**config.mk**
```make
export PLATFORM = asap7
export DESIGN_NAME = round_ctl
export DESIGN_NICKNAME = d
export VERILOG_FILES = /design/src/rtl/round_ctl_pkg.sv /design/src/rtl/round_ctl_turn_timer.sv /design/src/rtl/round_ctl.sv
export SDC_FILE = /design/constraint.sdc
export NUM_CORES = 1
export LEC_CHECK = 0
export BUFFER_PORTS_ARGS = -buffer_cell BUFx2_ASAP7_75t_R
export CAP_MARGIN = 20
export CORE_MARGIN = 1.2
export CORE_UTILIZATION = 55
export CORNER = BC
export CTS_BUF_LIST = BUFx4_ASAP7_75t_R BUFx8_ASAP7_75t_R
export DETAILED_ROUTE_END_ITERATION = 8
export HOLD_SLACK_MARGIN = 6.0
export PLACE_DENSITY = 0.8
export RECOVER_POWER = 100
export SKIP_CTS_REPAIR_TIMING = 1
export SYNTH_ARGS = -nofsm -noshare
export SYNTH_HDL_FRONTEND = slang
export SYNTH_SLANG_ARGS = --single-unit
```
**constraint.sdc**
```tcl
# times in ps, capacitances in fF
create_clock -name CLOCK -period 225 [get_ports CLOCK]
set_input_delay 45 -clock CLOCK [delete_from_list [all_inputs] [get_ports CLOCK]]
set_output_delay 45 -clock CLOCK [all_outputs]
set_load 1 [all_outputs]
```
**src/rtl/round_ctl_pkg.sv**
```systemverilog
// round_ctl_pkg: definitions shared by round_ctl and turn_timer.
//   - state_t   : sequencer states, 3-bit encoding
//   - ST_*      : sum_status codes from the checker
//   - TURN_*    : one-hot codes used for both turn and winner
//   - turn_of() : the player who is active in a given state
package round_ctl_pkg;

  typedef enum logic [2:0] {
    S_IDLE      = 3'd0,
    S_WAIT_P1   = 3'd1,
    S_WAIT_P2   = 3'd2,
    S_SETTLE    = 3'd3,
    S_EVAL      = 3'd4,
    S_GAME_OVER = 3'd5
  } state_t;

  localparam logic [1:0] ST_UNDER = 2'b00;
  localparam logic [1:0] ST_HIT   = 2'b01;
  localparam logic [1:0] ST_OVER  = 2'b10;

  localparam logic [1:0] TURN_NONE = 2'b00;
  localparam logic [1:0] TURN_P1   = 2'b01;
  localparam logic [1:0] TURN_P2   = 2'b10;

  function automatic logic [1:0] turn_of(input state_t s);
    logic [1:0] t;
    t = TURN_NONE;
    if (s == S_WAIT_P1) t = TURN_P1;
    if (s == S_WAIT_P2) t = TURN_P2;
    return t;
  endfunction

endpackage

```
**src/rtl/round_ctl_turn_timer.sv**
```systemverilog
// turn_timer: idle timer for the active player's turn.
//   CLOCK    in  system clock
//   RESET    in  synchronous, active-high reset
//   i_clear  in  force the count to zero (wins over i_enable)
//   i_enable in  count this cycle (low while play is paused)
//   o_expire out high on the enabled cycle whose count is TIMEOUT_CYC-1
module turn_timer #(
  parameter int unsigned TIMEOUT_CYC = 50_000_000,
  parameter int unsigned TW          = 26
) (
  input  logic CLOCK,
  input  logic RESET,
  input  logic i_clear,
  input  logic i_enable,
  output logic o_expire
);

  localparam logic [TW-1:0] TC = TW'(TIMEOUT_CYC - 1);

  logic [TW-1:0] r_count;

  always_ff @(posedge CLOCK) begin
    if (RESET) begin
      r_count <= '0;
    end else if (i_clear) begin
      r_count <= '0;
    end else if (i_enable) begin
      r_count <= r_count + 1'b1;
    end
  end

  // Only an enabled cycle can expire, so a paused turn never times out.
  assign o_expire = i_enable && (r_count == TC);

endmodule

```
**src/rtl/round_ctl.sv**
```systemverilog
// round_ctl: turn sequencer for the two-player sum game.
// Gates player presses into load pulses, samples the checker result,
// keeps scores and the round count, and declares a winner.
//   CLOCK       in  system clock
//   RESET       in  synchronous, active-high reset
//   unlocked    in  play granted by the access controller (level)
//   p1_bpress   in  shaped press, player 1 (one cycle)
//   p2_bpress   in  shaped press, player 2 (one cycle)
//   sum_status  in  checker result (00 under, 01 hit, 10 over, 11 as under)
//   p1_load     out load enable to the p1 load register (one cycle)
//   p2_load     out load enable to the p2 load register (one cycle)
//   turn        out active player, one-hot (00 none)
//   p1_score    out player 1 points
//   p2_score    out player 2 points
//   round_num   out completed rounds, saturating at 15
//   winner      out 00 none, 01 P1, 10 P2
//   game_over   out high while in GAME_OVER
//   timeout_evt out pulse when a turn times out
//
// state     | meaning
// ----------+-----------------------------------------------------
// IDLE      | waiting for the first grant after reset
// WAIT_P1   | player 1 to press; idle timer running
// WAIT_P2   | player 2 to press; idle timer running
// SETTLE    | load register captures, adder/checker settle
// EVAL      | sum_status sampled, round scored, win check
// GAME_OVER | results held until a granted player 1 press
module round_ctl
  import round_ctl_pkg::*;
#(
  parameter int unsigned TIMEOUT_CYC = 50_000_000,
  parameter int unsigned WIN_SCORE   = 3,
  parameter int unsigned TW          = 26
) (
  input  logic       CLOCK,
  input  logic       RESET,
  input  logic       unlocked,
  input  logic       p1_bpress,
  input  logic       p2_bpress,
  input  logic [1:0] sum_status,
  output logic       p1_load,
  output logic       p2_load,
  output logic [1:0] turn,
  output logic [3:0] p1_score,
  output logic [3:0] p2_score,
  output logic [3:0] round_num,
  output logic [1:0] winner,
  output logic       game_over,
  output logic       timeout_evt
);

  localparam logic [3:0] WIN4 = 4'(WIN_SCORE);

  state_t     r_state, w_state_nxt;
  logic       r_p1_load, r_p2_load, r_tmo;
  logic [1:0] r_turn, r_winner;
  logic [3:0] r_p1_score, r_p2_score, r_round;
  logic       r_game_over;

  logic       w_p1_load_nxt, w_p2_load_nxt, w_tmo_nxt;
  logic [1:0] w_turn_nxt, w_winner_nxt;
  logic [3:0] w_p1_score_nxt, w_p2_score_nxt, w_round_nxt, w_round_inc;
  logic       w_tmr_clear, w_tmr_en, w_expire;

  turn_timer #(
    .TIMEOUT_CYC(TIMEOUT_CYC),
    .TW         (TW)
  ) u_timer (
    .CLOCK   (CLOCK),
    .RESET   (RESET),
    .i_clear (w_tmr_clear),
    .i_enable(w_tmr_en),
    .o_expire(w_expire)
  );

  assign w_round_inc = (r_round == 4'd15) ? 4'd15 : r_round + 4'd1;

  always_ff @(posedge CLOCK) begin
    if (RESET) r_state <= S_IDLE;
    else       r_state <= w_state_nxt;
  end

  always_comb begin
    w_state_nxt    = r_state;
    w_p1_load_nxt  = 1'b0;
    w_p2_load_nxt  = 1'b0;
    w_tmo_nxt      = 1'b0;
    w_p1_score_nxt = r_p1_score;
    w_p2_score_nxt = r_p2_score;
    w_round_nxt    = r_round;
    w_winner_nxt   = r_winner;
    w_tmr_clear    = 1'b1;
    w_tmr_en       = 1'b0;

    unique case (r_state)
      S_IDLE: begin
        if (unlocked) w_state_nxt = S_WAIT_P1;
      end

      S_WAIT_P1: begin
        w_tmr_clear = 1'b0;
        w_tmr_en    = unlocked;
        // A press on the expiring cycle wins over the timeout.
        if (unlocked && p1_bpress) begin
          w_p1_load_nxt = 1'b1;
          w_tmr_clear   = 1'b1;
          w_state_nxt   = S_WAIT_P2;
        end else if (w_expire) begin
          w_tmo_nxt      = 1'b1;
          w_tmr_clear    = 1'b1;
          w_p2_score_nxt = r_p2_score + 4'd1;
          w_round_nxt    = w_round_inc;
          if (w_p2_score_nxt == WIN4) begin
            w_winner_nxt = TURN_P2;
            w_state_nxt  = S_GAME_OVER;
          end else begin
            w_state_nxt  = S_WAIT_P1;
          end
        end
      end

      S_WAIT_P2: begin
        w_tmr_clear = 1'b0;
        w_tmr_en    = unlocked;
        if (unlocked && p2_bpress) begin
          w_p2_load_nxt = 1'b1;
          w_tmr_clear   = 1'b1;
          w_state_nxt   = S_SETTLE;
        end else if (w_expire) begin
          w_tmo_nxt      = 1'b1;
          w_tmr_clear    = 1'b1;
          w_p1_score_nxt = r_p1_score + 4'd1;
          w_round_nxt    = w_round_inc;
          if (w_p1_score_nxt == WIN4) begin
            w_winner_nxt = TURN_P1;
            w_state_nxt  = S_GAME_OVER;
          end else begin
            w_state_nxt  = S_WAIT_P1;
          end
        end
      end

      S_SETTLE: begin
        if (unlocked) w_state_nxt = S_EVAL;
      end

      // Completes even if the grant drops; the result is already latched.
      S_EVAL: begin
        w_round_nxt = w_round_inc;
        if (sum_status == ST_HIT) begin
          w_p2_score_nxt = r_p2_score + 4'd1;
          if (w_p2_score_nxt == WIN4) begin
            w_winner_nxt = TURN_P2;
            w_state_nxt  = S_GAME_OVER;
          end else begin
            w_state_nxt  = S_WAIT_P1;
          end
        end else begin
          w_p1_score_nxt = r_p1_score + 4'd1;
          if (w_p1_score_nxt == WIN4) begin
            w_winner_nxt = TURN_P1;
            w_state_nxt  = S_GAME_OVER;
          end else begin
            w_state_nxt  = S_WAIT_P1;
          end
        end
      end

      S_GAME_OVER: begin
        if (unlocked && p1_bpress) begin
          w_p1_score_nxt = 4'd0;
          w_p2_score_nxt = 4'd0;
          w_round_nxt    = 4'd0;
          w_winner_nxt   = TURN_NONE;
          w_state_nxt    = S_WAIT_P1;
        end
      end

      default: w_state_nxt = S_IDLE;
    endcase

    // Turn is blanked whenever the grant was absent at this edge.
    w_turn_nxt = unlocked ? turn_of(w_state_nxt) : TURN_NONE;
  end

  always_ff @(posedge CLOCK) begin
    if (RESET) begin
      r_p1_load   <= 1'b0;
      r_p2_load   <= 1'b0;
      r_tmo       <= 1'b0;
      r_turn      <= TURN_NONE;
      r_p1_score  <= 4'd0;
      r_p2_score  <= 4'd0;
      r_round     <= 4'd0;
      r_winner    <= TURN_NONE;
      r_game_over <= 1'b0;
    end else begin
      r_p1_load   <= w_p1_load_nxt;
      r_p2_load   <= w_p2_load_nxt;
      r_tmo       <= w_tmo_nxt;
      r_turn      <= w_turn_nxt;
      r_p1_score  <= w_p1_score_nxt;
      r_p2_score  <= w_p2_score_nxt;
      r_round     <= w_round_nxt;
      r_winner    <= w_winner_nxt;
      r_game_over <= (w_state_nxt == S_GAME_OVER);
    end
  end

  assign p1_load     = r_p1_load;
  assign p2_load     = r_p2_load;
  assign timeout_evt = r_tmo;
  assign turn        = r_turn;
  assign p1_score    = r_p1_score;
  assign p2_score    = r_p2_score;
  assign round_num   = r_round;
  assign winner      = r_winner;
  assign game_over   = r_game_over;

endmodule

```
==> results by group, run 1 <==
STA
  • Max Slew Vio Count: 0
  • Fmax: 4.49 GHz
  • Post-layout min period: 223 ps
  • Hold violation count in the final report: 0
  • Setup violators final: 0
  • Period utilization: 0.990
  • Worst Skew: 3.28 ps
  • Relative slew slack: 0.861
  • Slew of the pin with the lowest slew margin: 44.5 ps
  • RSZ-0062 raised after global routing: true

Worst setup path
  • CP required: 267 ps
  • CP Max Fanout: 7
  • Worst setup EP type: flop
  • Critical Path AT: 265 ps
  • Setup crit start kind: flop
  • Crit Path Category: flop to flop

Clock tree
  • Worst-Skew Late Latency: 43 ps
  • CTS root buf: BUFx4
  • Clock Pin Slew Worst Setup and Hold Paths: 20 ps
  • Total CTS buffers: 5
  • Clock sinks: 49
  • # H-tree levels: 2
  • CTS tree: built
  • Maximum root-to-sink buffer count: 2

Global route
  • Vias in the first global route: 2,710
  • GRT overflow: 0
  • GRT Resource Usage Total: 0.0721
  • Largest net degree at the start of global routing: 27
  • First-pass GRT wire length: 1.11 mm

Yosys
  • FFs w/ async S/R, synth: 0
  • Top_reg_cell synth: DFFHQNx1
  • Post-synthesis xor/xnor area fraction: 0.0707
  • Syn. warnings: 1
  • Main combinational cell family by area after synthesis: simple AND/OR/NAND/NOR gates
  • Synthesized flop and latch total: 49
  • Mapped Nets: 310
  • Adder-cell share of the synthesized area: 0
  • Compound-Gate Fraction of Synth Area: 0.139
  • Synth Cell Area: 38.8 um^2
  • Synth area leader: DFFHQNx1
  • Leading post-synthesis cells by cell area: DFFHQNx1 37%, OR3x1 5.4%, AND3x1 5.0%
  • Simple-gate share of the synthesized area: 0.345
  • Yosys top cell area share: 0.369
  • Synth cell types: 33
  • Mapped Cells: 303
  • Avg Inst Size Synth: 0.128 um^2
  • Seq/Total Area, Yosys: 0.369

Drt
  • Antenna Nets Post-Route: 0
  • DRC errors left: 0
  • Vias: 2,899
  • Initial DRT Pass Iterations: 4
  • DRT Wirelength: 671 um
  • DR WL/cell: 1.53 um
  • Via-per-instance ratio: 6.62
  • Iter 0 DRT Violations: 67

Final layout
  • Fraction of layout instances using a drive strength above 1: 0.415
  • Final Non-Filler Cells: 438
  • Nets: 385
  • Area grow syn2layout: 20.9%
  • Final core occ: 0.696
  • Antenna diode count: 0

Hold path
  • Hold WC Path Type: primary input to flop

Place
  • DP HPWL: 515 um
  • Placed cells: 426
  • Port Buffer Count: 26
  • GP Congestion: 0.608

Floorplanning
  • Core Rows: 30
  • Die area: 117 um^2
  • Die Ht: 10.8 um
  • # IOs: 27
  • Core Box Area: 67.4 um^2
  • Die width: 10.8 um
  • Initial Util: 0.575

Power and ir drop
  • Power per Cell Area: 12,400 mW/mm^2
  • P_leak: 34.1 nW
  • Maximum vdd drop: 4.11 mV

Run
  • Max-Cap Viols: 0

Outcome
  • Outcome: completed
-- metal layers --
layer,GRT usage,wire (um),vias up
M6,0,0,0
M2,0.155,257,1553
M5,0.0198,19,0
M3,0.154,344,131
M7,0,0,-
M1,-,-,1194
M4,0.0195,49,21
-- cell usage in the layout, fill, tap and decap left out, types with 2 or more instances in the layout --
master    netlist  routed
DFFHQNx1       49      48
AOI221x1        2       2
OR4x1          17      17
OR5x1          10       9
AND3x1         22      22
XNOR2x2         6       6
AND2x4          4       4
OR2x2           8       8
BUFx6f          4       2
NOR2x1         10      10
AO21x1         13      13
OAI21x1         8       8
OR3x1          24      24
AND2x2         19      19
NAND2x1        16      16
BUFx3           3      51
XOR2x2         10      10
OA21x2          6       6
BUFx4           0       6
BUFx2           6      28
INVx1          38      37
NOR3x1          3       3
OA211x2         7       7
AND4x1          5       5
AOI21x1         4       4
-- synthesized netlist by cell type (2+ instances only) --
cell type	number
AOI221x1	2
AO21x1	13
BUFx3	3
BUFx6f	4
AND4x1	5
INVx1	38
AND3x1	22
OA211x2	7
BUFx2	6
OR3x1	24
OR2x2	8
OAI21x1	8
NOR3x1	3
AND2x2	19
NAND2x1	16
OR4x1	17
OR5x1	10
AND2x4	4
OA21x2	6
DFFHQNx1	49
AOI21x1	4
XNOR2x2	6
NOR2x1	10
XOR2x2	10
-- where the power goes --
part / internal, W / total [W] / switching [W]
clock network: 0.0000841 / 0.000182 / 0.0000979
registers: 0.000331 / 0.000334 / 0.00000303
logic: 0.0000298 / 0.0000648 / 0.0000350
-- logic make-up (layout without fill, tap and decap cells) --
| family | Yosys count | in the layout |
|---|---|---|
| AND/OR/NAND/NOR | 140 | 140 |
| AO/OA/AOI/OAI | 46 | 46 |
| XOR/XNOR | 17 | 17 |
| buffers and inverters | 51 | 126 |
| flip-flops | 49 | 49 |
-- path summary, 6_finish.rpt --
check	end	depth (start not counted)	start	slack, ps
hold / removal	r_state[2]$_SDFF_PP0_	2	RESET	20
setup reg to reg	round_num[1]$_SDFFE_PP0P_	6	u_timer.r_count[14]$_SDFFE_PP0P_	2
hold reg to reg	round_num[3]$_SDFFE_PP0P_	1	round_num[3]$_SDFFE_PP0P_	43
setup / recovery	round_num[1]$_SDFFE_PP0P_	6	u_timer.r_count[14]$_SDFFE_PP0P_	2
-- final cells by class --
| cell class | instances | area (um^2) |
|---|---|---|
| clock buffer | 7 | 0.787 |
| multi-input combinational | 203 | 21.5 |
| sequential | 49 | 14.3 |
| tap | 60 | 1.75 |
| inverter | 38 | 1.68 |
| timing repair buffer | 81 | 6.79 |
| fill | 346 | 20.5 |
-- flip-flops by register name, summed over array words and instances, names as in the netlist --
| name | count |
|---|---|
| u_timer.r_count | 26 |
| p1_score | 4 |
| p2_score | 4 |
| round_num | 4 |
| r_state | 3 |
| turn | 2 |
| winner | 2 |
| game_over | 1 |
| p1_load | 1 |
| p2_load | 1 |
| timeout_evt | 1 |
-- critical path, stage by stage, from the launching register on --
cell	delay [ps]
DFFHQNx1	40
OR4x1	35
OR5x1	38
OR4x1	31
AND2x4	19
OR5x1	32
OA211x2	26
-- metrics by stage --
step | TNS, ps | hold WS, ps | instance area [um^2] | total power, W | setup slack (ps)
2_1_floorplan | -162 | 40.6 | 38.9 | 0.000397 | -18.8
3_3_place_gp | -34.7 | 42.0 | 45.6 | 0.000411 | -9.42
3_5_place_dp | -57.2 | 42.6 | 45.6 | 0.000411 | -12.2
4_1_cts | -27.3 | 20.2 | 46.4 | 0.000583 | -8.89
5_1_grt | -10.5 | 20.1 | 46.9 | 0.000594 | -2.02
6_report | 0 | 20.4 | 46.9 | 0.000581 | 2.14
Note: power is estimated with default switching activity, not from simulation.
==> run 2: changes to the inputs <==
CORE_UTILIZATION = 57   (was 55)
clock period = 250 ps   (was 225 ps; I/O delays follow)
==> run 2 against run 1 <==
  * Non-clock buffer count fell by 31
  * Sequential power fell by 10%
  * Flip-flop and latch count did not move
  * Fmax fell by 8.0%
  * Power fell by 13%
  * Worst hold slack got worse by 1.0 ps
  * Core utilization fell by 0.99 points
  * Critical path depth rose by 2
  * Clock power fell by 17%
  * Die area fell by 2.7%
  * Register-to-register slack improved by 6 ps
  * Largest power group unchanged
==> results by group, run 2 (same netlist as run 1, synthesis figures left out) <==
Outcome
  • Outcome: completed

Worst setup path
  • CP Max Fanout: 26 (+19)
  • Reg2reg start: r_state[0]$_SDFF_PP0_
  • Crit Path Category: flop to flop
  • Slowest-stage cell, CP: DFFHQNx1
  • R2R depth: 8 (+2)
  • Worst setup EP type: flop
  • CP required: 285 ps (+18 ps)
  • Setup crit start kind: flop
  • RR Endpoint: u_timer.r_count[9]$_SDFFE_PP0P_
  • Worst path cell trace: BUFx2, INVx1, OR3x1, OR2x2, AO21x1, NOR2x1, BUFx3, AND3x1
  • Critical Path Max Stage Delay: 45 ps (+5 ps)
  • Critical Path AT: 277 ps (+13 ps)
  • Reg-to-reg setup timing slack: 8 ps (+6 ps)

Final layout
  • Commonest non-fill, non-tap cell in the layout: DFFHQNx1
  • FILL cells: 360 (+4.0%)
  • Area grow syn2layout: 13.0%
  • Nets: 354 (-8.1%)
  • Multi-input logic area: 21.5 um^2 (-0.41%)
  • Final Non-Filler Cells: 406 (-7.3%)
  • Total area of sequential cells: 14.3 um^2 (-0.10%)
  • Max FFs per register: 26 (unchanged)
  • Commonest non-fill, non-tap cells in the layout: 49 x DFFHQNx1, 38 x INVx1, 28 x BUFx2
  • Most flops, register: u_timer.r_count
  • Antenna diode count: 0 (unchanged)
  • Fraction of layout instances using a drive strength above 1: 0.353 (-0.0619)

Floorplanning
  • Core Box Area: 63.8 um^2 (-5.2%)
  • # IOs: 27 (unchanged)
  • Die area: 113 um^2 (-2.7%)
  • Die width: 10.6 um (-1.4%)
  • Core Rows: 29 (-3.3%)
  • Initial Util: 0.607 (+0.0317)
  • Die Ht: 10.6 um (-1.4%)

STA
  • Period utilization: 0.969 (-0.0219)
  • Max Slew Vio Count: 0 (unchanged)
  • Fmax: 4.13 GHz (-8.0%)
  • Worst Skew: 3.18 ps (-0.107 ps)
  • Hold violation count in the final report: 0 (unchanged)
  • Setup TNS: 0 ps (unchanged)
  • Final Hold Slack: 19.4 ps (-1.03 ps)
  • RSZ-0062 raised after global routing: false
  • Slew of the pin with the lowest slew margin: 55.3 ps (+10.7 ps)
  • Setup violators final: 0 (unchanged)
  • Post-layout min period: 242 ps (+19.3 ps)
  • Relative slew slack: 0.827 (-0.0335)

Clock tree
  • # H-tree levels: 2 (unchanged)
  • Clock Pin Slew Worst Setup and Hold Paths: 21 ps (about the same)
  • Total CTS buffers: 5 (unchanged)
  • Maximum root-to-sink buffer count: 2 (unchanged)
  • Clock sinks: 49 (unchanged)
  • Worst-Skew Late Latency: 43 ps (about the same)
  • CTS root buf: BUFx4
  • CTS tree: built

Global route
  • Global Route M4 Usage: 0.0197 (+0.000238)
  • First-pass GRT wire length: 1.06 mm (-4.9%)
  • GRT Resource Usage Total: 0.0701 (-0.00192)
  • Gr busiest metal: M2
  • Largest net degree at the start of global routing: 27 (unchanged)
  • GR Util M2: 0.150 (-0.00436)
  • GRT overflow: 0 (unchanged)
  • M3 Use GR: 0.144 (-0.00955)
  • Vias in the first global route: 2,529 (-6.7%)

Drt
  • Vias: 2,699 (-6.9%)
  • DR WL/cell: 1.54 um (+0.65%)
  • Antenna Nets Post-Route: 0 (unchanged)
  • Iter 0 DRT Violations: 45 (-33%)
  • DRT Wirelength: 626 um (-6.7%)
  • Initial DRT Pass Iterations: 4 (unchanged)
  • Via-per-instance ratio: 6.65 (+0.44%)
  • DRC errors left: 0 (unchanged)

Place
  • Port Buffer Count: 26 (unchanged)
  • DP HPWL: 487 um (-5.5%)
  • GP Congestion: 0.587 (-3.5%)
  • Placed cells: 398 (-6.6%)

Run
  • Max-Cap Viols: 0 (unchanged)

Power and ir drop
  • Power per Cell Area: 11,500 mW/mm^2 (-7.1%)
  • Maximum vdd drop: 2.88 mV (-30%)
  • P_leak: 29.3 nW (-14%)

Hold path
  • Hold EP: turn[0]$_SDFF_PP0_
  • Hold WC Path Type: primary input to flop
  • Min-delay src: unlocked
  • Hold depth: 2 (unchanged)
## run 2: changes by cell type in the layout (fill, tap and decap cells not counted), sizes merged
cell | before | now
BUF | 88 | 55
INV | 38 | 41
## run 2: cell type report
| class | instances | area share |
|---|---|---|
| multi-input cells | 203 | 0.490 |
| flip-flops and latches | 49 | 0.326 |
| repair buffers | 50 | 0.0906 |
| well taps | 58 | 0.0386 |
| inverters | 38 | 0.0380 |
| clock buffers | 5 | 0.0117 |
| clock inverters | 3 | 0.00466 |
## run 2: metal layers
metal  vias to the layer above  share of wire  wire length (um)
M1                        1133              -                 -
M3                         112           0.50               315
M4                          26          0.064                40
M6                           0              0                 0
M2                        1428           0.39               246
M5                           0          0.037                23
M7                           -              0                 0
## run 2: stage by stage
step | total power (W) | utilization | setup WS [ps] | area (um^2)
final | 0.000504 | 0.686 | 7.85 | 43.8
after global routing | 0.000515 | 0.686 | 3.26 | 43.8
after CTS | 0.000508 | 0.688 | 11.7 | 43.9
after detailed placement | 0.000366 | 0.677 | 8.43 | 43.2
after global placement | 0.000366 | 0.677 | 10.8 | 43.2
after floorplan | 0.000357 | - | 0.386 | 38.8
## run 2: worst max-delay path, delay by kind of cell (launching register included)
| family | cells | cell delay, ps |
|---|---|---|
| flops | 1 | 45 |
| buf+inv | 3 | 76 |
| simple gates | 4 | 87 |
| compound gates | 1 | 17 |
## run 2: worst max path at each step
stage	slack, ps	cells past startpoint	end	from
after floorplan	0.4	7	u_timer.r_count[23]$_SDFFE_PP0P_	u_timer.r_count[7]$_SDFFE_PP0P_
after global placement	11	6	u_timer.r_count[25]$_SDFFE_PP0P_	u_timer.r_count[15]$_SDFFE_PP0P_
after detailed placement	8	6	round_num[1]$_SDFFE_PP0P_	u_timer.r_count[15]$_SDFFE_PP0P_
after CTS	12	6	u_timer.r_count[23]$_SDFFE_PP0P_	u_timer.r_count[15]$_SDFFE_PP0P_
after global routing	3	6	round_num[1]$_SDFFE_PP0P_	u_timer.r_count[15]$_SDFFE_PP0P_
final	8	8	u_timer.r_count[9]$_SDFFE_PP0P_	r_state[0]$_SDFF_PP0_
## run 2: power by group
group / internal (W) / total [W] / switching (W)
clock network: 0.0000539 / 0.000151 / 0.0000969
logic: 0.0000233 / 0.0000530 / 0.0000297
registers: 0.000297 / 0.000300 / 0.00000290
total: 0.000375 / 0.000504 / 0.000129
==> run 3: changes to the inputs <==
BUFFER_PORTS_ARGS = -buffer_cell BUFx4_ASAP7_75t_R   (was -buffer_cell BUFx2_ASAP7_75t_R)
PLACE_DENSITY = 0.79   (was 0.8)
==> run 3 against run 2 <==
  * Cell area up 1.4%
  * Register-to-register slack about the same
  * Routed wire length up 5.6%
  * Worst hold slack better by 4.7 ps
  * Clock power about the same
  * Critical path type unchanged
  * Critical endpoint is now u_timer.r_count[20]$_SDFFE_PP0P_
  * Largest cell class unchanged
==> results by group, run 3 (same netlist as run 1, synthesis figures left out) <==
Worst setup path
  • Worst setup EP type: flop
  • Critical Path AT: 277 ps (about the same)
  • Worst setup endpoint: u_timer.r_count[20]$_SDFFE_PP0P_
  • Reg2reg start: r_state[0]$_SDFF_PP0_
  • R2R depth: 8 (unchanged)
  • Setup crit start kind: flop
  • CP startpoint: r_state[0]$_SDFF_PP0_
  • CP Max Fanout: 26 (unchanged)
  • Reg-to-reg setup timing slack: 9 ps (about the same)
  • Crit Path Category: flop to flop
  • CP required: 286 ps (about the same)
  • RR Endpoint: u_timer.r_count[20]$_SDFFE_PP0P_

Final layout
  • Nets: 351 (-0.85%)
  • Final core occ: 0.696 (+0.00982)
  • Commonest non-fill, non-tap cell in the layout: DFFHQNx1
  • Fraction of layout instances using a drive strength above 1: 0.348 (-0.00562)
  • Antenna diode count: 0 (unchanged)
  • Final Non-Filler Cells: 403 (-0.74%)
  • Commonest non-fill, non-tap cells in the layout: 49 x DFFHQNx1, 38 x INVx1, 31 x BUFx4
  • Final Cell Area: 44.4 um^2 (+1.4%)
  • Most flops, register: u_timer.r_count
  • Max FFs per register: 26 (unchanged)
  • Area grow syn2layout: 14.6%

STA
  • Period utilization: 0.966 (-0.00283)
  • Slew of the pin with the lowest slew margin: 61.6 ps (+6.32 ps)
  • Setup TNS: 0 ps (unchanged)
  • RSZ-0062 raised after global routing: false
  • Setup violators final: 0 (unchanged)
  • Hold violation count in the final report: 0 (unchanged)
  • Relative slew slack: 0.808 (-0.0198)
  • Worst Skew: 3.35 ps (+0.171 ps)
  • Fmax: 4.14 GHz (+0.29%)
  • Max Slew Vio Count: 0 (unchanged)
  • Post-layout min period: 241 ps (-0.707 ps)

Clock tree
  • Maximum root-to-sink buffer count: 2 (unchanged)
  • CTS root buf: BUFx4
  • CTS tree: built
  • # H-tree levels: 2 (unchanged)
  • Clock Pin Slew Worst Setup and Hold Paths: 20 ps (about the same)
  • Total CTS buffers: 5 (unchanged)
  • Worst-Skew Late Latency: 43 ps (about the same)
  • Clock sinks: 49 (unchanged)

Global route
  • GRT overflow: 0 (unchanged)
  • GRT Resource Usage Total: 0.0738 (+0.00368)
  • Vias in the first global route: 2,557 (+1.1%)
  • First-pass GRT wire length: 1.11 mm (+4.8%)
  • Largest net degree at the start of global routing: 27 (unchanged)

Power and ir drop
  • Power per Cell Area: 11,400 mW/mm^2 (-0.68%)
  • Sw Share: 0.259 (+0.00222)
  • Net switching power: 0.000132 W (+1.6%)
  • Overall Power: 0.000508 W (+0.74%)
  • Combinational power share: 0.108 (+0.003)
  • P_leak: 30.2 nW (+3.1%)
  • Cell Int Power: 0.000376 W (+0.44%)
  • Clk pwr share: 0.302 (+0.003)
  • Maximum vdd drop: 2.88 mV (+0.23%)
  • Seq pwr share: 0.591 (-0.005)

Place
  • Placed cells: 395 (-0.75%)
  • Placement-stage cell area: 43.8 um^2 (+1.3%)
  • Port Buffer Count: 26 (unchanged)
  • DP HPWL: 507 um (+4.1%)
  • GP Congestion: 0.593 (+1.0%)

Floorplanning
  • Die width: 10.6 um (unchanged)
  • Core Rows: 29 (unchanged)
  • Initial Util: 0.607 (unchanged)
  • Die area: 113 um^2 (unchanged)
  • Core Box Area: 63.8 um^2 (unchanged)
  • Die Ht: 10.6 um (unchanged)
  • # IOs: 27 (unchanged)

Drt
  • Vias: 2,706 (+0.26%)
  • Iter 0 DRT Violations: 35 (-22%)
  • DRC errors left: 0 (unchanged)
  • DR WL/cell: 1.64 um (+6.4%)
  • DRT Wirelength: 661 um (+5.6%)
  • Via-per-instance ratio: 6.71 (+1.0%)
  • Antenna Nets Post-Route: 0 (unchanged)
  • Initial DRT Pass Iterations: 3 (-1)

Run
  • Max-Cap Viols: 0 (unchanged)

Outcome
  • Outcome: completed

Hold path
  • Min-delay src: RESET
  • Hold WC Path Type: primary input to flop
-- run 3: cell types whose count changed in the layout (fill, tap and decap cells not counted) --
cell	delta
BUFx2	-27
BUFx4	+26
BUFx3	-3
AND2x2	-1
AND2x4	+1
BUFx6f	+1
-- run 3: worst min path at each step --
stage / slack [ps] / cells past startpoint / endpoint
floorplan: 41 / 1 / round_num[3]$_SDFFE_PP0P_
global placement: 42 / 1 / round_num[3]$_SDFFE_PP0P_
detailed placement: 43 / 1 / round_num[3]$_SDFFE_PP0P_
CTS: 24 / 2 / r_state[2]$_SDFF_PP0_
global route: 23 / 2 / r_state[0]$_SDFF_PP0_
finish: 24 / 2 / r_state[2]$_SDFF_PP0_
-- run 3: final cells by class --
| class | instances | area, um^2 |
|---|---|---|
| fill | 349 | 19.4 |
| sequential | 49 | 14.3 |
| multi-input combinational | 203 | 21.5 |
| inverter | 38 | 1.66 |
| timing repair buffer | 47 | 4.53 |
| clock inverter | 3 | 0.204 |
| clock buffer | 5 | 0.510 |
| tap | 58 | 1.69 |
-- run 3: through the flow --
stage	hold WS, ps	setup slack, ps
floorplan	40.6	0.386
global placement	42.3	9.54
detailed placement	42.7	5.90
CTS	23.5	10.3
global route	23.4	0.952
finish	24.0	8.55
-- run 3: layer usage --
metal  up-vias  global-route usage  wire [um]
M7           -                   0          0
M2        1442               0.158        253
M5           0              0.0204         19
M6           0                   0          0
M4          23              0.0187         45
M1        1127                   -          -
M3         114               0.158        343
-- run 3: power by group through the flow --
stage	clock network (W)	registers, W	logic, W
after floorplan	0	0.000312	0.0000456
after global placement	0	0.000312	0.0000551
after detailed placement	0	0.000312	0.0000552
after CTS	0.000155	0.000300	0.0000554
after global routing	0.000162	0.000300	0.0000571
final	0.000153	0.000300	0.0000546
-- run 3: critical path, cell delays in order (launching register included) --
cell	delay, ps
DFFHQNx1	45
BUFx2	25
INVx1	23
OR3x1	34
OR2x2	19
AO21x1	17
NOR2x1	9
BUFx3	29
AND3x1	25
